The PDK used here is ASAP7 with modified .lib files: the timing, capacitance and power values were changed, while the .lef, .gds and wire RC files are unchanged. All results below are for the modified .lib, and differ from what the original PDK gives.

==> src/rtl/delay_pkg.sv <==
// Shared helpers for the delay-line family: delay-port width and depth clamping.
package delay_pkg;

  function automatic int calc_dw(input int max_depth);
    return $clog2(max_depth + 1);
  endfunction

  // A zero request still needs one register stage; oversize requests saturate.
  function automatic int clamp_depth(input int req, input int max_depth);
    if (req < 1) return 1;
    if (req > max_depth) return max_depth;
    return req;
  endfunction

endpackage

==> src/rtl/delay_tap_mux.sv <==
// DEPTH:1 selector returning the {data, valid} pair of the chosen stage.
module delay_tap_mux #(
  parameter int WIDTH = 8,
  parameter int DEPTH = 16,
  parameter int SW    = 5
) (
  input  logic [DEPTH*WIDTH-1:0] i_data,
  input  logic [DEPTH-1:0]       i_vld,
  input  logic [SW-1:0]          i_sel,
  output logic [WIDTH-1:0]       o_data,
  output logic                   o_vld
);

  always_comb begin
    o_data = '0;
    o_vld  = 1'b0;
    for (int k = 0; k < DEPTH; k++) begin
      if (i_sel == SW'(k)) begin
        o_data = i_data[k*WIDTH +: WIDTH];
        o_vld  = i_vld[k];
      end
    end
  end

endmodule

==> src/rtl/prog_delay_line.sv <==
// Programmable-depth delay line with stall, flush and a registered fill count.
module prog_delay_line
  import delay_pkg::*;
#(
  parameter int WIDTH         = 8,
  parameter int MAX_DEPTH     = 16,
  parameter int DEFAULT_DEPTH = 4,
  localparam int DW           = calc_dw(MAX_DEPTH)
) (
  input  logic             clk,
  input  logic             rst,
  input  logic             en,
  input  logic [WIDTH-1:0] din,
  input  logic             din_valid,
  input  logic             flush,
  input  logic             cfg_we,
  input  logic [DW-1:0]    cfg_dly,
  output logic [WIDTH-1:0] dout,
  output logic             dout_valid,
  output logic [DW-1:0]    dly_cur,
  output logic [DW-1:0]    fill
);

  logic [MAX_DEPTH*WIDTH-1:0] r_data;
  logic [MAX_DEPTH-1:0]       r_vld;
  logic [DW-1:0]              r_dly;
  logic [DW-1:0]              r_fill;

  logic [MAX_DEPTH-1:0]       w_vld_nxt;
  logic [DW-1:0]              w_dly_nxt;
  logic [DW-1:0]              w_fill_nxt;
  logic [DW-1:0]              w_sel;
  logic                       w_clr;

  assign w_clr     = flush | cfg_we;
  assign w_dly_nxt = cfg_we ? DW'(clamp_depth(int'(cfg_dly), MAX_DEPTH)) : r_dly;

  // Clearing wins over a coincident shift, so an entering valid is dropped too.
  always_comb begin
    w_vld_nxt = r_vld;
    if (en) begin
      w_vld_nxt[0] = din_valid;
      for (int k = 1; k < MAX_DEPTH; k++) w_vld_nxt[k] = r_vld[k-1];
    end
    if (w_clr) w_vld_nxt = '0;
  end

  // Fill is computed from next-state valids and depth so the register matches after every edge.
  always_comb begin
    w_fill_nxt = '0;
    for (int k = 0; k < MAX_DEPTH; k++) begin
      if (w_vld_nxt[k] && (k < int'(w_dly_nxt))) w_fill_nxt = w_fill_nxt + DW'(1);
    end
  end

  always_ff @(posedge clk or posedge rst) begin
    if (rst) begin
      r_data <= '0;
    end else if (en) begin
      r_data[WIDTH-1:0] <= din;
      for (int k = 1; k < MAX_DEPTH; k++)
        r_data[k*WIDTH +: WIDTH] <= r_data[(k-1)*WIDTH +: WIDTH];
    end
  end

  always_ff @(posedge clk or posedge rst) begin
    if (rst) begin
      r_vld  <= '0;
      r_dly  <= DW'(DEFAULT_DEPTH);
      r_fill <= '0;
    end else begin
      r_vld  <= w_vld_nxt;
      r_dly  <= w_dly_nxt;
      r_fill <= w_fill_nxt;
    end
  end

  assign w_sel = r_dly - DW'(1);

  delay_tap_mux #(
    .WIDTH (WIDTH),
    .DEPTH (MAX_DEPTH),
    .SW    (DW)
  ) u_tap (
    .i_data (r_data),
    .i_vld  (r_vld),
    .i_sel  (w_sel),
    .o_data (dout),
    .o_vld  (dout_valid)
  );

  assign dly_cur = r_dly;
  assign fill    = r_fill;

endmodule

==> config.mk <==
export PLATFORM = asap7
export DESIGN_NAME = prog_delay_line
export DESIGN_NICKNAME = d
export VERILOG_FILES = /design/src/rtl/delay_pkg.sv /design/src/rtl/delay_tap_mux.sv /design/src/rtl/prog_delay_line.sv
export SDC_FILE = /design/constraint.sdc
export NUM_CORES = 1
export LEC_CHECK = 0
export BUFFER_PORTS_ARGS = -buffer_cell BUFx2_ASAP7_75t_R
export CORE_ASPECT_RATIO = 0.6
export CORE_UTILIZATION = 55
export CORNER = TC
export DETAILED_ROUTE_END_ITERATION = 12
export PLACE_DENSITY_LB_ADDON = 0.2
export REMOVE_ABC_BUFFERS = 1
export SYNTH_ARGS = -nofsm -noshare
export SYNTH_HDL_FRONTEND = slang
export SYNTH_HIERARCHICAL = 1
export SYNTH_MINIMUM_KEEP_SIZE = 0
export SYNTH_SLANG_ARGS = --single-unit
export TC_NLDM_LIB_FILES = /design/modified/asap7sc7p5t_AO_RVT_TT_nldm_211120.lib /design/modified/asap7sc7p5t_INVBUF_RVT_TT_nldm_220122.lib /design/modified/asap7sc7p5t_OA_RVT_TT_nldm_211120.lib /design/modified/asap7sc7p5t_SIMPLE_RVT_TT_nldm_211120.lib /design/modified/asap7sc7p5t_SEQ_RVT_TT_nldm_220123.lib
export TNS_END_PERCENT = 10
==> constraint.sdc <==
# times in ps, capacitances in fF
create_clock -name clk -period 2930 [get_ports clk]
set_input_delay 0 -clock clk [delete_from_list [all_inputs] [get_ports clk]]
set_output_delay 0 -clock clk [all_outputs]
set_load 3 [all_outputs]
==> asap7_excerpts/config.mk <==
# Excerpt of asap7/config.mk
# The design's config.mk overrides what is set with ?=.
export DONT_USE_CELLS          = *x1p*_ASAP7* *xp*_ASAP7*
export DONT_USE_CELLS          += SDF* ICG*
export MIN_ROUTING_LAYER       ?= M2
export MIN_CLK_ROUTING_LAYER   ?= M4
export MAX_ROUTING_LAYER       ?= M7
==> asap7_excerpts/tech.lef <==
# Excerpt of asap7/lef/asap7_tech_1x_201209.lef
LAYER M1
  TYPE ROUTING ;
  DIRECTION VERTICAL ;
  PITCH 0.036 ;
  WIDTH 0.018 ;
END M1
LAYER M2
  TYPE ROUTING ;
  DIRECTION HORIZONTAL ;
  WIDTH 0.018 ;
  PITCH 0.045 0.036 ;
END M2
LAYER M3
  TYPE ROUTING ;
  DIRECTION VERTICAL ;
  PITCH 0.036 ;
  WIDTH 0.018 ;
END M3
LAYER M4
  TYPE ROUTING ;
  DIRECTION HORIZONTAL ;
  PITCH 0.048 ;
  WIDTH 0.024 ;
END M4
LAYER M5
  TYPE ROUTING ;
  DIRECTION VERTICAL ;
  PITCH 0.048 ;
  WIDTH 0.024 ;
END M5
LAYER M6
  TYPE ROUTING ;
  DIRECTION HORIZONTAL ;
  PITCH 0.064 ;
  WIDTH 0.032 ;
END M6
LAYER M7
  TYPE ROUTING ;
  DIRECTION VERTICAL ;
  PITCH 0.064 ;
  WIDTH 0.032 ;
  TYPE ROUTING ;
  DIRECTION VERTICAL ;
END M7
# Excerpt of asap7/lef/asap7sc7p5t_28_R_1x_220121a.lef
SITE asap7sc7p5t
  CLASS CORE ;
  SIZE 0.054 BY 0.270 ;
END asap7sc7p5t
==> asap7_excerpts/setRC.tcl <==
# Excerpt of asap7/setRC.tcl
# kohm/um and fF/um, for estimates until the routed wires are extracted.
set_layer_rc -layer M2 -resistance 4.62311E-02 -capacitance 1.84542E-01
set_layer_rc -layer M3 -resistance 3.63251E-02 -capacitance 1.53955E-01
set_layer_rc -layer M4 -resistance 2.03083E-02 -capacitance 1.89434E-01
set_layer_rc -layer M5 -resistance 1.93005E-02 -capacitance 1.71593E-01
set_layer_rc -layer M6 -resistance 1.18619E-02 -capacitance 1.76146E-01
set_layer_rc -layer M7 -resistance 1.25311E-02 -capacitance 1.47030E-01
set_wire_rc -signal -resistance 3.23151E-02 -capacitance 1.73323E-01
set_wire_rc -clock -resistance 5.13971E-02 -capacitance 1.44549E-01
==> asap7_excerpts/modified/cells.lib <==
/* modified .lib: these are not the original PDK's values */
/* Excerpt of the modified library that the flow read. It holds, for a selection of cell families,
   the type with the most total area after synthesis of run 1. Some cells of the worst setup path
   after layout of run 1 are included. Delay tables are given for some arcs of that path, cut to the
   rows and columns near its slews and loads. Where several tables fit an arc's edges, the slowest
   sets its delay; tables that set no delay on this path are left out. Further tables are examples,
   with their first few index points only. Units and nominal conditions, the same in each file, are
   given once. Everything else is left out. */
/* /design/modified/asap7sc7p5t_AO_RVT_TT_nldm_211120.lib (modified) */
library (asap7sc7p5t_AO_RVT_TT_nldm_211120) {
  delay_model : table_lookup;
  capacitive_load_unit (1,ff);
  leakage_power_unit : "1pW";
  time_unit : "1ps";
  voltage_unit : "1V";
  nom_voltage : 0.7;
  lu_table_template (delay_template_7x7_x1) {
    variable_1 : input_net_transition;
    variable_2 : total_output_net_capacitance;
  }
  cell (AO221x1_ASAP7_75t_R) {
    area : 0.1458;
    leakage_power () {
      value : 59.1957;
    }
    pin (Y) {
      direction : output;
      function : "(A1 * A2) + (B1 * B2) + (C)";
      timing () {
        related_pin : "A1";
        timing_sense : positive_unate;
        timing_type : combinational;
        cell_rise (delay_template_7x7_x1) {
          index_1 ("5, 10, 20");
          index_2 ("0.72, 1.44");
          values ( \
            "19.6167, 22.532", \
            "20.7205, 23.6333", \
            "23.2203, 26.1398" \
          );
        }
      }
    }
    pin (A1) {
      direction : input;
      capacitance : 0.57573;
    }
    pin (A2) {
      direction : input;
      capacitance : 0.533879;
    }
    pin (B1) {
      direction : input;
      capacitance : 0.63176;
    }
    pin (B2) {
      direction : input;
      capacitance : 0.591644;
    }
    pin (C) {
      direction : input;
      capacitance : 0.587623;
    }
  }
}
/* /design/modified/asap7sc7p5t_INVBUF_RVT_TT_nldm_220122.lib (modified) */
library (asap7sc7p5t_INVBUF_RVT_TT_nldm_211120) {
  lu_table_template (delay_template_7x7_x1) {
    variable_1 : input_net_transition;
    variable_2 : total_output_net_capacitance;
  }
  cell (BUFx2_ASAP7_75t_R) {
    area : 0.0729;
    leakage_power () {
      value : 122.783;
    }
    pin (Y) {
      direction : output;
      function : "A";
      timing () {
        related_pin : "A";
        timing_sense : positive_unate;
        timing_type : combinational;
        cell_rise (delay_template_7x7_x1) {
          index_1 ("5, 10, 20");
          index_2 ("1.44, 2.88");
          values ( \
            "11.4832, 13.7314", \
            "12.6886, 14.8896", \
            "14.8792, 17.0951" \
          );
        }
      }
    }
    pin (A) {
      direction : input;
      capacitance : 0.544965;
    }
  }
  cell (INVx1_ASAP7_75t_R) {
    area : 0.04374;
    leakage_power () {
      value : 35.2996;
    }
    pin (Y) {
      direction : output;
      function : "!A";
      timing () {
        related_pin : "A";
        timing_sense : negative_unate;
        timing_type : combinational;
        cell_rise (delay_template_7x7_x1) {
          index_1 ("20, 40, 80");
          index_2 ("1.44, 2.88, 5.76");
          values ( \
            "15.8793, 22.0112, 33.7558", \
            "21.5265, 29.3655, 41.5604", \
            "29.2482, 40.2903, 56.4924" \
          );
        }
      }
    }
    pin (A) {
      direction : input;
      capacitance : 0.669522;
    }
  }
}
/* /design/modified/asap7sc7p5t_OA_RVT_TT_nldm_211120.lib (modified) */
library (asap7sc7p5t_OA_RVT_TT_nldm_211120) {
  lu_table_template (delay_template_7x7_x1) {
    variable_1 : input_net_transition;
    variable_2 : total_output_net_capacitance;
  }
  power_lut_template (power_template_7x7_x1) {
    variable_1 : input_transition_time;
    variable_2 : total_output_net_capacitance;
  }
  cell (OA21x2_ASAP7_75t_R) {
    area : 0.10206;
    leakage_power () {
      value : 131.588;
    }
    pin (Y) {
      direction : output;
      function : "(A1 * B) + (A2 * B)";
      timing () {
        related_pin : "A1";
        timing_sense : positive_unate;
        timing_type : combinational;
        cell_fall (delay_template_7x7_x1) {
          index_1 ("40, 80");
          index_2 ("1.44, 2.88");
          values ( \
            "31.594, 35.0209", \
            "38.3181, 41.9633" \
          );
        }
      }
      internal_power () {
        related_pin : "B";
        when : "(!A1 * A2)";
        rise_power (power_template_7x7_x1) {
          index_1 ("5, 10");
          index_2 ("1.44, 2.88, 5.76");
          values ( \
            "0.118426, 0.124149, 0.129955", \
            "0.115901, 0.121452, 0.127406" \
          );
        }
      }
    }
    pin (A1) {
      direction : input;
      capacitance : 0.571325;
    }
    pin (A2) {
      direction : input;
      capacitance : 0.602438;
    }
    pin (B) {
      direction : input;
      capacitance : 0.589834;
    }
  }
}
/* /design/modified/asap7sc7p5t_SIMPLE_RVT_TT_nldm_211120.lib (modified) */
library (asap7sc7p5t_SIMPLE_RVT_TT_nldm_211120) {
  lu_table_template (delay_template_7x7_x1) {
    variable_1 : input_net_transition;
    variable_2 : total_output_net_capacitance;
  }
  power_lut_template (power_template_7x7_x1) {
    variable_1 : input_transition_time;
    variable_2 : total_output_net_capacitance;
  }
  cell (AND2x2_ASAP7_75t_R) {
    area : 0.08748;
    leakage_power () {
      value : 125.82;
    }
    pin (Y) {
      direction : output;
      function : "(A * B)";
    }
    pin (A) {
      direction : input;
      capacitance : 0.502659;
    }
    pin (B) {
      direction : input;
      capacitance : 0.547375;
    }
  }
  cell (AND4x1_ASAP7_75t_R) {
    area : 0.10206;
    pin (Y) {
      direction : output;
      function : "(A * B * C * D)";
      timing () {
        related_pin : "D";
        timing_sense : positive_unate;
        timing_type : combinational;
        cell_fall (delay_template_7x7_x1) {
          index_1 ("10, 20, 40");
          index_2 ("0.72, 1.44");
          values ( \
            "19.6979, 22.765", \
            "23.775, 26.7908", \
            "30.3609, 33.4955" \
          );
        }
      }
    }
    pin (A) {
      direction : input;
      capacitance : 0.618405;
    }
    pin (B) {
      direction : input;
      capacitance : 0.574622;
    }
    pin (C) {
      direction : input;
      capacitance : 0.571276;
    }
    pin (D) {
      direction : input;
      capacitance : 0.59049;
    }
  }
  cell (FAx1_ASAP7_75t_R) {
    area : 0.20412;
    leakage_power () {
      value : 193.092;
    }
    pin (CON) {
      direction : output;
      function : "(!A * !B) + (!A * !CI) + (!B * !CI)";
      timing () {
        related_pin : "B";
        timing_sense : negative_unate;
        timing_type : combinational;
        when : "(!A * CI)";
        cell_rise (delay_template_7x7_x1) {
          index_1 ("10, 20");
          index_2 ("2.88, 5.76");
          values ( \
            "45.9636, 72.2621", \
            "49.7082, 76.1396" \
          );
        }
      }
    }
    pin (SN) {
      direction : output;
      function : "(A * B * !CI) + (A * !B * CI) + (!A * B * CI) + (!A * !B * !CI)";
    }
    pin (A) {
      direction : input;
      capacitance : 2.42986;
    }
    pin (B) {
      direction : input;
      capacitance : 2.65562;
    }
    pin (CI) {
      direction : input;
      capacitance : 1.98763;
    }
  }
  cell (NAND2x1_ASAP7_75t_R) {
    area : 0.08748;
    leakage_power () {
      value : 81.1996;
    }
    pin (Y) {
      direction : output;
      function : "(!A) + (!B)";
      timing () {
        related_pin : "A";
        timing_sense : negative_unate;
        timing_type : combinational;
        cell_rise (delay_template_7x7_x1) {
          index_1 ("5, 10, 20");
          index_2 ("0.72, 1.44");
          values ( \
            "10.896, 14.0084", \
            "12.6971, 15.9117", \
            "16.5382, 19.6922" \
          );
        }
      }
      internal_power () {
        related_pin : "B";
        rise_power (power_template_7x7_x1) {
          index_1 ("5, 10");
          index_2 ("0.72, 1.44");
          values ( \
            "0.186139, 0.193544", \
            "0.178816, 0.184618" \
          );
        }
      }
    }
    pin (A) {
      direction : input;
      capacitance : 1.109;
    }
    pin (B) {
      direction : input;
      capacitance : 1.10917;
    }
  }
  cell (NOR2x1_ASAP7_75t_R) {
    area : 0.08748;
    pin (Y) {
      direction : output;
      function : "(!A * !B)";
      timing () {
        related_pin : "A";
        timing_sense : negative_unate;
        timing_type : combinational;
        cell_fall (delay_template_7x7_x1) {
          index_1 ("40, 80, 160");
          index_2 ("2.88, 5.76, 11.52, 23.04");
          values ( \
            "26.1005, 35.1397, 52.8063, 87.2962", \
            "35.1525, 47.2747, 66.2976, 100.97", \
            "47.6759, 64.2689, 89.4272, 128.092" \
          );
        }
      }
    }
    pin (A) {
      direction : input;
      capacitance : 1.1015;
    }
    pin (B) {
      direction : input;
      capacitance : 1.1189;
    }
  }
  cell (NOR3x1_ASAP7_75t_R) {
    area : 0.16038;
    leakage_power () {
      value : 57.1485;
    }
    pin (Y) {
      direction : output;
      function : "(!A * !B * !C)";
    }
    pin (A) {
      direction : input;
      capacitance : 1.44742;
    }
    pin (B) {
      direction : input;
      capacitance : 1.40603;
    }
    pin (C) {
      direction : input;
      capacitance : 1.35872;
    }
  }
  cell (OR3x1_ASAP7_75t_R) {
    area : 0.08748;
    leakage_power () {
      value : 76.0656;
    }
    pin (Y) {
      direction : output;
      function : "(A) + (B) + (C)";
      timing () {
        related_pin : "A";
        timing_sense : positive_unate;
        timing_type : combinational;
        cell_fall (delay_template_7x7_x1) {
          index_1 ("80, 160");
          index_2 ("2.88, 5.76, 11.52");
          values ( \
            "45.2186, 54.2843, 70.7207", \
            "55.5775, 64.4696, 81.2393" \
          );
        }
      }
    }
    pin (A) {
      direction : input;
      capacitance : 0.67432;
    }
    pin (B) {
      direction : input;
      capacitance : 0.630491;
    }
    pin (C) {
      direction : input;
      capacitance : 0.630817;
    }
  }
  cell (TIEHIx1_ASAP7_75t_R) {
    area : 0.04374;
    leakage_power () {
      value : 0.429648;
    }
    pin (H) {
      direction : output;
      function : "1";
    }
  }
  cell (XNOR2x2_ASAP7_75t_R) {
    area : 0.16038;
    leakage_power () {
      value : 127.73;
    }
    pin (Y) {
      direction : output;
      function : "(A * B) + (!A * !B)";
      timing () {
        related_pin : "A";
        timing_sense : positive_unate;
        timing_type : combinational;
        when : "B";
        cell_fall (delay_template_7x7_x1) {
          index_1 ("10, 20, 40, 80, 160, 320");
          index_2 ("1.44, 2.88, 5.76, 11.52");
          values ( \
            "18.6195, 21.0147, 24.9389, 31.7212", \
            "20.2841, 22.7014, 26.6317, 33.4144", \
            "23.4821, 25.8643, 29.8004, 36.6115", \
            "28.5484, 31.0811, 35.1098, 42.0603", \
            "35.7745, 38.4853, 42.757, 49.856", \
            "46.1642, 49.1629, 53.8005, 61.2122" \
          );
        }
      }
      timing () {
        related_pin : "A";
        timing_sense : negative_unate;
        timing_type : combinational;
        when : "!B";
        cell_fall (delay_template_7x7_x1) {
          index_1 ("5, 10, 20, 40, 80, 160, 320");
          index_2 ("1.44, 2.88, 5.76");
          values ( \
            "22.2802, 24.6773, 28.5865", \
            "23.3858, 25.7823, 29.691", \
            "25.4359, 27.8222, 31.7346", \
            "28.5122, 30.9017, 34.8192", \
            "32.8186, 35.1991, 39.1072", \
            "38.8491, 41.2364, 45.1249", \
            "47.0537, 49.4544, 53.3757" \
          );
        }
      }
    }
    pin (A) {
      direction : input;
      capacitance : 1.33254;
    }
    pin (B) {
      direction : input;
      capacitance : 1.28828;
    }
  }
}
/* /design/modified/asap7sc7p5t_SEQ_RVT_TT_nldm_220123.lib (modified) */
library (asap7sc7p5t_SEQ_RVT_TT_nldm_220123) {
  lu_table_template (delay_template_7x7) {
    variable_1 : input_net_transition;
    variable_2 : total_output_net_capacitance;
  }
  power_lut_template (passive_power_template_7x1) {
    variable_1 : input_transition_time;
  }
  cell (DFFASRHQNx1_ASAP7_75t_R) {
    area : 0.37908;
    leakage_power () {
      value : 147.163;
    }
    pin (QN) {
      direction : output;
      function : "IQN";
      timing () {
        related_pin : "CLK";
        timing_sense : non_unate;
        timing_type : rising_edge;
        cell_rise (delay_template_7x7) {
          index_1 ("5, 10, 20");
          index_2 ("5.76, 11.52, 23.04, 46.08");
          values ( \
            "55.3761, 72.3709, 104.574, 168.306", \
            "56.5869, 73.5819, 105.784, 169.506", \
            "58.9379, 75.9472, 108.04, 171.975" \
          );
        }
      }
    }
    pin (CLK) {
      direction : input;
      capacitance : 0.439754;
      internal_power () {
        when : "(!D * !RESETN * !SETN * !QN)";
        rise_power (passive_power_template_7x1) {
          index_1 ("5, 10");
          values ( \
            "0.208271, 0.206004" \
          );
        }
      }
    }
    pin (D) {
      direction : input;
      capacitance : 0.533595;
    }
    pin (RESETN) {
      direction : input;
      capacitance : 0.7028;
    }
    pin (SETN) {
      direction : input;
      capacitance : 1.02548;
    }
    ff (IQN,IQNN) {
      clear : "!SETN";
      clocked_on : "CLK";
      next_state : "!D";
      preset : "!RESETN";
    }
  }
}
(results with the modified .lib)
[Cells and area after synthesis of run 1, for the excerpt's cell types]
Cells by type
  DFFASRHQNx1: number 154, area of all instances 58.378 um^2
  OA21x2: number 164, area of all instances 16.738 um^2
  NAND2x1: number 152, area of all instances 13.297 um^2
  INVx1: number 180, area of all instances 7.873 um^2
  BUFx2: number 59, area of all instances 4.301 um^2
  AO221x1: number 18, area of all instances 2.624 um^2
  XNOR2x2: number 12, area of all instances 1.925 um^2
  AND2x2: number 18, area of all instances 1.575 um^2
  FAx1: number 7, area of all instances 1.429 um^2
  OR3x1: number 15, area of all instances 1.312 um^2
  NOR3x1: number 7, area of all instances 1.123 um^2
  AND4x1: number 10, area of all instances 1.021 um^2
  NOR2x1: number 10, area of all instances 0.875 um^2
  TIEHIx1: number 1, area of all instances 0.044 um^2
  types not in the excerpt (33): number 199, area of all instances 22.861 um^2
  all cells: number 1006, area of all instances 135.375 um^2

[Worst setup path after layout of run 1, arc by arc]
Extracted parasitics: loads include the wires, and delays are computed at the effective capacitance, not at the whole load.
Launch
  path type: register to register
  launch clock arrival: 55.7 ps
Arcs
  DFFASRHQNx1: timing arc CLK to QN, edge in and out rise to rise, input wire delay 0.0 ps, input transition 11.0 ps, load capacitance 19.18 fF, cell delay 91.8 ps, arrival at the output 147.6 ps
  NOR2x1: timing arc A to Y, edge in and out rise to fall, input wire delay 7.9 ps, input transition 134.2 ps, load capacitance 6.31 fF, cell delay 60.8 ps, arrival at the output 216.3 ps
  OA21x2: timing arc A1 to Y, edge in and out fall to fall, input wire delay 0.3 ps, input transition 69.4 ps, load capacitance 1.93 fF, cell delay 37.7 ps, arrival at the output 254.3 ps
  OA21x2: timing arc A2 to Y, edge in and out fall to fall, input wire delay 0.1 ps, input transition 14.2 ps, load capacitance 2.96 fF, cell delay 29.3 ps, arrival at the output 283.7 ps
  XNOR2x2: timing arc A to Y, edge in and out fall to fall, input wire delay 0.2 ps, input transition 16.4 ps, load capacitance 2.74 fF, cell delay 21.8 ps, arrival at the output 305.8 ps
  FAx1: timing arc B to CON, edge in and out fall to rise, input wire delay 0.1 ps, input transition 10.9 ps, load capacitance 4.14 fF, cell delay 57.7 ps, arrival at the output 363.6 ps
  FAx1: timing arc CON to SN, edge in and out rise to fall, input wire delay 0.0 ps, input transition 105.7 ps, load capacitance 0.70 fF, cell delay 30.3 ps, arrival at the output 393.9 ps
  INVx1: timing arc A to Y, edge in and out fall to rise, input wire delay 0.0 ps, input transition 38.7 ps, load capacitance 2.20 fF, cell delay 25.1 ps, arrival at the output 419.0 ps
  XNOR2x2: timing arc A to Y, edge in and out rise to fall, input wire delay 0.3 ps, input transition 30.4 ps, load capacitance 5.10 fF, cell delay 32.2 ps, arrival at the output 451.6 ps
  FAx1: timing arc B to SN, edge in and out fall to fall, input wire delay 0.4 ps, input transition 16.9 ps, load capacitance 5.35 fF, cell delay 146.1 ps, arrival at the output 598.1 ps
  XNOR2x2: timing arc A to Y, edge in and out fall to fall, input wire delay 0.8 ps, input transition 184.8 ps, load capacitance 2.79 fF, cell delay 39.9 ps, arrival at the output 638.8 ps
  FAx1: timing arc B to CON, edge in and out fall to rise, input wire delay 0.2 ps, input transition 13.5 ps, load capacitance 3.55 fF, cell delay 53.2 ps, arrival at the output 692.2 ps
  FAx1: timing arc CON to SN, edge in and out rise to fall, input wire delay 0.0 ps, input transition 97.0 ps, load capacitance 1.67 fF, cell delay 40.2 ps, arrival at the output 732.4 ps
  INVx1: timing arc A to Y, edge in and out fall to rise, input wire delay 0.1 ps, input transition 64.6 ps, load capacitance 2.81 fF, cell delay 35.5 ps, arrival at the output 768.0 ps
  FAx1: timing arc B to SN, edge in and out rise to fall, input wire delay 0.2 ps, input transition 41.9 ps, load capacitance 3.77 fF, cell delay 121.4 ps, arrival at the output 889.6 ps
  FAx1: timing arc B to SN, edge in and out fall to fall, input wire delay 0.6 ps, input transition 132.3 ps, load capacitance 2.17 fF, cell delay 117.3 ps, arrival at the output 1007.6 ps
  OR3x1: timing arc A to Y, edge in and out fall to fall, input wire delay 0.2 ps, input transition 86.1 ps, load capacitance 5.66 fF, cell delay 54.5 ps, arrival at the output 1062.3 ps
  OR2x2: timing arc A to Y, edge in and out fall to fall, input wire delay 0.2 ps, input transition 40.5 ps, load capacitance 3.46 fF, cell delay 31.0 ps, arrival at the output 1093.4 ps
  AND4x1: timing arc D to Y, edge in and out fall to fall, input wire delay 0.1 ps, input transition 16.0 ps, load capacitance 0.74 fF, cell delay 22.2 ps, arrival at the output 1115.7 ps
  OR3x1: timing arc B to Y, edge in and out fall to fall, input wire delay 0.1 ps, input transition 10.3 ps, load capacitance 0.63 fF, cell delay 23.9 ps, arrival at the output 1139.8 ps
End of the path
  arrival: 1139.8 ps
  required time: 2978.3 ps
  setup slack: 1838.5 ps

(results with the modified .lib)
==> results_dict.tcl, run 1 <==
set metrics [dict create \
    m3_length_um 1100 \
    ant_nets 0 \
    die_h_um 14.2 \
    grt_pass1_vias 7960 \
    initialDrtViolationCount 262 \
    max_cap_viol_count 0 \
    min_period_ps 1092 \
    p_comb_share_pct 33.1 \
    setup_viol 0 \
    critPathMaxFanout 22 \
    hold_path_startpoint "din[6]" \
    wl_m4_um 376 \
    cts_resized 0 \
    rr_endpoint "fill[2]" \
    setup_ws_ps 1838 \
    cts_buffers 17 \
    end_kind "register" \
    ff_latch_area_um2 58.4 \
    m2Wirelength_um 1090 \
    finClkSkew_ps 4.34 \
    p_switching_w 0.0000631 \
    tightest_slew_ps 253 \
    max_stage_delay_ps 146 \
    vdd_drop_max_v 0.000443 \
    cts_setup_buffers 0 \
    hpwl_um 1760 \
    start_kind "register" \
    slew_viol_final 0 \
    status "finished, final reports clean" \
    grt_usage_pct 10.3 \
    grt_max_degree 147 \
    path_common_cell "FAx1" \
    cts.clk_slew.worst_paths_ps 11 \
    cts_max_level 4 \
    dieArea_um2 315 \
    syn_to_final_growth_pct 11.0 \
    fin_crit_sh_pct 37.3 \
    routed_wl_um 2610 \
    start_util_pct 56.4 \
    multi_input_area_um2 62.5 \
    required_ps 2978 \
    swShare_pct 39.1 \
    cts.sinks 154 \
    io_buffers 37 \
    p_leak_nw 77.7 \
    yosysSeqAreaShare_pct 43.1 \
    drive_above_1_share_pct 31.9 \
    r2r-start "dly_cur[0]" \
    timing.fmax_mhz 916 \
    synth_cell_types 47 \
    rsz0062_at_grt "no" \
    diodes 0 \
    drt-wirelength-per-cell_um 2.02 \
    hold_class "in2reg" \
    synthesis.area_um2 135 \
    avgViaCountPerCell 7.40 \
    core_area_um2 240 \
    synth-seq-cells 154 \
    drc_errors 0 \
    synth.avg_cell_area_um2 0.135 \
    final_common_cell "INVx1" \
    rows 44 \
    reg2reg_slack_ps 1838 \
    power.density_mw_per_mm2 1070 \
    whs_path_depth 7 \
    report.final.hold_viol_count 0 \
    io_pins 38 \
    grt_pass1_wl_um 4120 \
    overflow 0 \
    chipWidth_um 22.3 \
    hold_path_end "r_data[6]" \
    p_int_w 0.0000981 \
    final_cell_mix "179 x INVx1, 164 x OA21x2, 154 x DFFASRHQNx1, 154 x TIEHIx1, 152 x NAND2x1" \
    crit_path_top_delay_cell "FAx1" \
    fillCellCount 1283 \
    syn-instance-count 1006 \
    synth-warning-count 33 \
    path_cells "NOR2x1 > OA21x2 > OA21x2 > XNOR2x2 > FAx1 > INVx1 > XNOR2x2 > FAx1 > XNOR2x2 > FAx1 > INVx1 > FAx1 > FAx1 > OR3x1 > OR2x2 > AND4x1 > OR3x1" \
    seqPwrFrac_pct 35.8 \
    reg2regPathDepth 17 \
    dr.pass1.iters 4 \
    post-place-ws_ps 1857 \
    clockPowerShare_pct 31.1 \
    cts_tree "done" \
    gp_congestion 0.586 \
    clk_latency_ps 57 \
    vias 9554 \
    critPathKind "reg2reg" \
    cts_root_buf "BUFx4" \
    cp.arrival_ps 1140 \
    relSlewSlack_pct 20.9 \
    hold_buffers 38 \
    fin_nets 1216 \
    clk_path_buf_depth 2 \
    fin_tns_setup_ps 0 \
]
## per-layer routing
layer,track usage [%],share of wire (%),vias up
M1,-,-,3528
M2,28.0,42,5336
M3,17.3,42,652
M4,3.93,14,38
M5,1.85,1.5,0
M6,0,0,0
M7,0,0,-
## power by group through the flow
stage          sequential [W]  clock (W)  combinational, W
2_1_floorplan       0.0000581          0         0.0000405
3_3_place_gp        0.0000582          0         0.0000515
3_5_place_dp        0.0000584          0         0.0000517
4_1_cts             0.0000577  0.0000507         0.0000527
5_1_grt             0.0000582  0.0000526         0.0000563
6_report            0.0000577  0.0000501         0.0000534
## cell type report
| class | instances | share of cell area, % |
|---|---|---|
| Multi-Input combinational cell | 592 | 41.6 |
| Tie cell | 154 | 4.48 |
| Sequential cell | 154 | 38.9 |
| Clock inverter | 11 | 0.534 |
| Timing Repair Buffer | 86 | 4.72 |
| Clock buffer | 21 | 2.60 |
| Inverter | 185 | 5.50 |
| Tap cell | 88 | 1.71 |
## flip-flops by register name (all words and copies together), names as in the netlist
name and count:
r_data 128, r_vld 16, dly_cur 5, fill 5
## worst max-delay path by stage
stage | from | endpoint | slack [ps] | cells past startpoint
floorplan | dly_cur[0] | fill[2] | 1949 | 17
global placement | dly_cur[0] | fill[2] | 1884 | 17
detailed placement | dly_cur[0] | fill[2] | 1857 | 17
CTS | dly_cur[0] | fill[2] | 1856 | 17
global route | dly_cur[0] | fill[2] | 1794 | 17
finish | dly_cur[0] | fill[2] | 1838 | 17
## Yosys cell counts (all sizes together)
library cell  count  share of area [%]
NOR2             12               0.86
NAND2           152                9.8
AND5              4               0.34
OA31              1               0.16
AO31              3               0.52
MAJ               3               0.29
AO32             21                1.8
OA211            34                2.9
OR4              12               0.90
AND4             11               0.84
AOI211            1               0.13
NOR3              7               0.83
AO221            18                1.9
AOI221            1               0.15
AO222             1               0.13
AOI22             2               0.22
AOI21             3               0.26
AO22             17                1.6
OA21            164                 12
XOR2              4               0.47
AND3             17                1.1
AO21             21                1.4
BUF              74                4.6
OA33              1               0.11
OR2              13               0.84
INV             185                6.1
AND2             19                1.3
FA                7                1.1
OR3              15               0.97
OR5               7               0.60
OAI21             8               0.69
TIEHI             1              0.032
XNOR2            13                1.6
DFFASRHQN       154                 43
## critical path: cells and delay by family, from the launching register on
family | cells | cell delay, ps
XOR/XNOR | 3 | 94
buffers and inverters | 2 | 61
AND/OR/NAND/NOR | 5 | 192
adder cells (fa/ha/maj) | 5 | 566
flip-flops | 1 | 92
AO/OA/AOI/OAI | 2 | 67
## logic make-up after synthesis
group / Yosys count / share of synthesized area, %
compound gates: 296 / 24.4
xor+xnor: 17 / 2.02
fa+ha+maj: 10 / 1.35
buf+inv: 259 / 10.7
flops: 154 / 43.1
other cells: 1 / 0.0323
simple gates: 269 / 18.4
## metrics by stage
stage / hold slack [ps] / area [um2] / util (%) / std cells / power (W)
global placement: 29.6 / 141 / 59.0 / 1213 / 0.000110
CTS: 0.660 / 149 / 62.1 / 1283 / 0.000161
floorplan: 11.8 / 136 / - / 1085 / 0.0000986
detailed placement: 29.9 / 141 / 59.0 / 1213 / 0.000110
global route: 0.943 / 150 / 62.6 / 1291 / 0.000167
finish: 3.82 / 150 / 62.6 / 1291 / 0.000161
(Power assumes the default switching activity.)
==> run 2, diff against run 1 <==
==> constraint.sdc (replaced) <==
# times in ps, capacitances in fF
create_clock -name clk -period 1100 [get_ports clk]
set_input_delay 0 -clock clk [delete_from_list [all_inputs] [get_ports clk]]
set_output_delay 0 -clock clk [all_outputs]
set_load 3 [all_outputs]
(results with the modified .lib)
==> run 2 against run 1 <==
Net effect: die area is the same; via count fell by 0.64%; register-to-register slack worse by 1800 ps; final cell count is 0.23% lower; critical path depth grew 3; sequential cell count stayed put; global-route usage fell by 0.16 points; sequential share of layout area hardly changed; combinational power rose to 2.7 times the previous value; worst hold slack gained 0.072 ps; clock power increased to 3.1 times the previous value; utilization is essentially flat.
==> results_dict.tcl, run 2 (synthesis gave the netlist of run 1 again) <==
set metrics [dict create \
    clk_latency_ps 56 \
    reg_top3 "r_data x128, r_vld x16" \
    critPathKind "reg2reg" \
    slew_viol_final 0 \
    end_kind "register" \
    cts.clk_slew.worst_paths_ps 11 \
    hold_buffers 41 \
    fin_nets 1213 \
    critPathMaxFanout 6 \
    setup_ws_ps 44.0 \
    cts_max_level 4 \
    routed_wl_um 2580 \
    r2r-start "dly_cur[3]" \
    final_area_um2 150 \
    initialDrtViolationCount 261 \
    dieArea_um2 315 \
    chipWidth_um 22.3 \
    clk_path_buf_depth 2 \
    path_cells "NOR2x1 > AO21x1 > OR3x1 > OR2x2 > AOI21x1 > AO21x1 > XNOR2x2 > FAx1 > INVx1 > XNOR2x2 > FAx1 > XNOR2x2 > FAx1 > INVx1 > FAx1 > FAx1 > OR3x1 > OR2x2 > AND4x1 > OR3x1" \
    io_buffers 37 \
    vias 9493 \
    reg2regPathDepth 20 \
    path_common_cell "FAx1" \
    cts_tree "done" \
    finClkSkew_ps 4.50 \
    rr_endpoint "fill[2]" \
    hpwl_um 1760 \
    cp.arrival_ps 1104 \
    max_stage_delay_ps 143 \
    dr.pass1.iters 4 \
    fin_crit_sh_pct 96.0 \
    avgViaCountPerCell 7.37 \
    rows 44 \
    max_cap_viol_count 0 \
    cts_buffers 17 \
    grt_pass1_wl_um 4090 \
    required_ps 1148 \
    hold_class "in2async" \
    final_util_pct 62.7 \
    drive_above_1_share_pct 31.8 \
    start_util_pct 56.4 \
    final_cell_mix "179 x INVx1, 164 x OA21x2, 154 x DFFASRHQNx1, 154 x TIEHIx1, 152 x NAND2x1" \
    post-place-ws_ps 53.8 \
    cts_root_buf "BUFx4" \
    die_h_um 14.2 \
    power.density_mw_per_mm2 2990 \
    ant_nets 0 \
    gp_congestion 0.597 \
    syn_to_final_growth_pct 11.1 \
    hold_ws_ps 3.89 \
    critPathLaunch "dly_cur[3]" \
    report.final.hold_viol_count 0 \
    vdd_drop_max_v 0.00125 \
    p_leak_nw 78.0 \
    dpl_cell_area_um2 142 \
    grt_max_degree 130 \
    cts_resized 0 \
    drc_errors 0 \
    fin_tns_setup_ps 0 \
    timing.fmax_mhz 947 \
    core_area_um2 240 \
    largest_reg_flops 128 \
    cts.sinks 154 \
    grt_pass1_vias 8036 \
    cts_setup_buffers 0 \
    final_common_cell "INVx1" \
    io_pins 38 \
    relSlewSlack_pct 9.20 \
    crit_path_end "fill[2]" \
    tightest_slew_ps 291 \
    top_register "r_data" \
    fillCellCount 1285 \
    overflow 0 \
    drt-wirelength-per-cell_um 2.00 \
    setup_viol 0 \
    min_period_ps 1056 \
    start_kind "register" \
    diodes 0 \
    rsz0062_at_grt "no" \
    status "finished, final reports clean" \
    grt_usage_pct 10.2 \
    crit_path_top_delay_cell "FAx1" \
    reg2reg_slack_ps 44 \
]
==> run 2: changes by cell type in the layout (fill, tap and decap cells not counted), sizes merged <==
cell / before / now
BUF: 107 / 104
==> run 2: per-stage QoR <==
stage | total power [W] | cells
after floorplan | 0.000263 | 1085
after global placement | 0.000292 | 1214
after detailed placement | 0.000293 | 1214
after CTS | 0.000451 | 1287
after global routing | 0.000466 | 1288
final | 0.000450 | 1288
==> run 2: how the worst min path moves through the flow <==
stage           start        end  slack (ps)  cells after the start
2_1_floorplan      en  r_data[0]          12                      2
3_3_place_gp      rst  r_data[3]          28                      2
3_5_place_dp      rst  r_data[3]          27                      2
4_1_cts        din[5]  r_data[5]         0.6                      7
5_1_grt        din[3]  r_data[3]           3                      7
6_report          rst   r_vld[1]           4                      7
==> run 2: cell type report <==
| type | instances | area (um2) | share of cell area [%] |
|---|---|---|---|
| clock buffers | 21 | 4.65 | 3.09 |
| clock inverters | 11 | 0.991 | 0.659 |
| inverters | 185 | 8.27 | 5.50 |
| multi-input cells | 592 | 62.5 | 41.6 |
| flip-flops and latches | 154 | 58.4 | 38.8 |
| well taps | 88 | 2.57 | 1.71 |
| tie cells | 154 | 6.74 | 4.48 |
| repair buffers | 83 | 6.27 | 4.17 |
==> run 2: per-layer routing <==
layer / wire (um) / share of wire, % / global-route usage, % / vias up
M6: 5 / 0.19 / 0.218 / 0
M5: 35 / 1.4 / 1.79 / 4
M7: 0 / 0 / 0 / -
M3: 1070 / 42 / 16.9 / 690
M2: 1050 / 41 / 27.8 / 5219
M4: 416 / 16 / 3.74 / 58
M1: - / - / - / 3522
==> run 2: power by group <==
| group | total, W | internal, W | switching [W] |
|---|---|---|---|
| clock | 0.000156 | 0.0000848 | 0.0000707 |
| combinational | 0.000142 | 0.0000557 | 0.0000860 |
| sequential | 0.000153 | 0.000136 | 0.0000169 |
| total | 0.000450 | 0.000276 | 0.000174 |
==> run 2: worst max-delay path, delay by kind of cell (launching register included) <==
| family | cells | cell delay, ps |
|---|---|---|
| XOR/XNOR | 3 | 98 |
| buffers and inverters | 2 | 60 |
| adder cells (fa/ha/maj) | 5 | 555 |
| AND/OR/NAND/NOR | 7 | 218 |
| flip-flops | 1 | 57 |
| AO/OA/AOI/OAI | 3 | 56 |
==> run 3, diff against run 2 <==
==> constraint.sdc (replaced) <==
# times in ps, capacitances in fF
create_clock -name clk -period 1100 [get_ports clk]
set_input_delay 110 -clock clk [delete_from_list [all_inputs] [get_ports clk]]
set_output_delay 110 -clock clk [all_outputs]
set_load 3 [all_outputs]
(results with the modified .lib)
==> run 3 against run 2 <==
Net effect: the flow now finishes with violations (max-slew violations); clock skew is essentially flat; wire length decreased by 0.47%; worst setup slack gained 54 ps; non-clock buffer count shrank 39; fmax up 5.4%; final cell count down 3.0%; design area down 2.5%; sequential cell count stayed put; register-to-register slack better by 80 ps; combinational power is essentially flat; critical path type is now in2reg; largest cell class unchanged.
==> results_dict.tcl, run 3 (synthesis gave the netlist of run 1 again) <==
set metrics [dict create \
    wl_m4_um 358 \
    critPathBufInv 4 \
    dieArea_um2 315 \
    slew_viol_final 161 \
    p_leak_nw 74.3 \
    ant_nets 0 \
    avgViaCountPerCell 7.48 \
    start_util_pct 56.4 \
    start_kind "primary input" \
    final_area_um2 147 \
    largest_reg_flops 128 \
    overflow 0 \
    violations "max-slew violations" \
    min_period_ps 1002 \
    path_common_cell "FAx1" \
    initialDrtViolationCount 370 \
    dpl_cell_area_um2 142 \
    cp.arrival_ps 1047 \
    power.density_mw_per_mm2 2890 \
    fin_crit_sh_pct 91.1 \
    cts.clk_slew.worst_paths_ps 11 \
    required_ps 1145 \
    final_cell_count_no_fill 1249 \
    dp_cells 1215 \
    critPathMaxFanout 11 \
    drive_above_1_share_pct 29.5 \
    hold_class "reg2reg" \
    max_stage_delay_ps 118 \
    drt-wirelength-per-cell_um 2.05 \
    cts_buffers 17 \
    grt_pass1_vias 7886 \
    report.final.hold_viol_count 0 \
    top_register "r_data" \
    diodes 0 \
    drc_errors 0 \
    io_buffers 37 \
    grt_pass1_wl_um 4070 \
    setup_viol 0 \
    io_pins 38 \
    fin_nets 1174 \
    cts_resized 0 \
    end_kind "register" \
    path_cells "BUFx2 > AND2x4 > AO21x1 > OR3x1 > OR2x2 > AOI21x1 > AO21x1 > XNOR2x2 > FAx1 > INVx1 > XNOR2x2 > FAx1 > BUFx3 > XNOR2x2 > FAx1 > INVx1 > FAx1 > FAx1 > OR3x1 > OR2x2 > AND4x1 > OR3x1" \
    core_area_um2 240 \
    vdd_drop_max_v 0.00102 \
    crit_path_top_delay_cell "FAx1" \
    reg_top3 "r_data x128, r_vld x16" \
    m2Wirelength_um 1070 \
    vias 9337 \
    m3_length_um 1090 \
    cts_root_buf "BUFx4" \
    cts_tree "done" \
    dr.pass1.iters 4 \
    finClkSkew_ps 4.50 \
    tightest_slew_ps 412 \
    clk_latency_ps 57 \
    cts_max_level 4 \
    die_h_um 14.2 \
    cts_setup_buffers 0 \
    hpwl_um 1750 \
    gp_congestion 0.595 \
    rows 44 \
    critPathKind "in2reg" \
    syn_to_final_growth_pct 8.31 \
    crit_family "adder cells" \
    clk_path_buf_depth 2 \
    rsz0062_at_grt "no" \
    routed_wl_um 2570 \
    status "finished with violations" \
    relSlewSlack_pct -28.7 \
    hold_buffers 0 \
    max_cap_viol_count 0 \
    grt_usage_pct 10.2 \
    final_common_cell "INVx1" \
    grt_max_degree 156 \
    timing.fmax_mhz 998 \
    chipWidth_um 22.3 \
    final_cell_mix "179 x INVx1, 164 x OA21x2, 154 x DFFASRHQNx1, 154 x TIEHIx1, 152 x NAND2x1" \
    cts.sinks 154 \
]
==> run 3: final cells by class <==
cell class | count | area (um2)
fill | 1341 | 93.3
multi-input combinational | 592 | 62.5
sequential | 154 | 58.4
inverter | 185 | 8.27
tie | 154 | 6.74
clock buffer | 23 | 4.01
timing repair buffer | 44 | 3.59
tap | 88 | 2.57
clock inverter | 9 | 0.569
==> run 3: worst min-delay path: stages (launching register included) <==
cell         delay (ps)
DFFASRHQNx1          39
NAND2x1               9
OA21x2               16
==> run 3: report_power, final <==
part           total [W]  internal, W  switching, W
clock           0.000130    0.0000681     0.0000614
sequential      0.000153     0.000136     0.0000171
combinational   0.000140    0.0000552     0.0000852
==> run 3: metrics by stage <==
step                util [%]  setup slack [ps]  total power (W)  TNS (ps)  hold WS (ps)
finish                  61.1              98.1         0.000423         0          51.2
global route            61.1              68.9         0.000439         0          52.6
CTS                     61.0              16.5         0.000422         0          51.9
detailed placement      59.1             -36.1         0.000293     -81.4          55.0
global placement        59.1             -14.0         0.000292     -24.2          54.5
floorplan                  -              80.2         0.000263         0          53.1
==> run 3: metal layers <==
layer	global-route usage, %	part of all wire, %	vias up
M5	2.27	1.8	0
M7	0	0	-
M6	0	0	0
M3	16.9	43	619
M1	-	-	3445
M4	3.80	14	62
M2	27.5	42	5211
==> run 3: worst paths after layout <==
check,start,endpoint,slack (ps),cells after the start
min reg2reg,r_data[16],r_data[24],51,2
min in group asynchronous,rst,r_data[3],69,2
max,cfg_we,fill[2],98,22
max in group asynchronous,rst,r_data[127],911,3
max reg2reg,dly_cur[3],fill[2],124,21
min,r_data[16],r_data[24],51,2
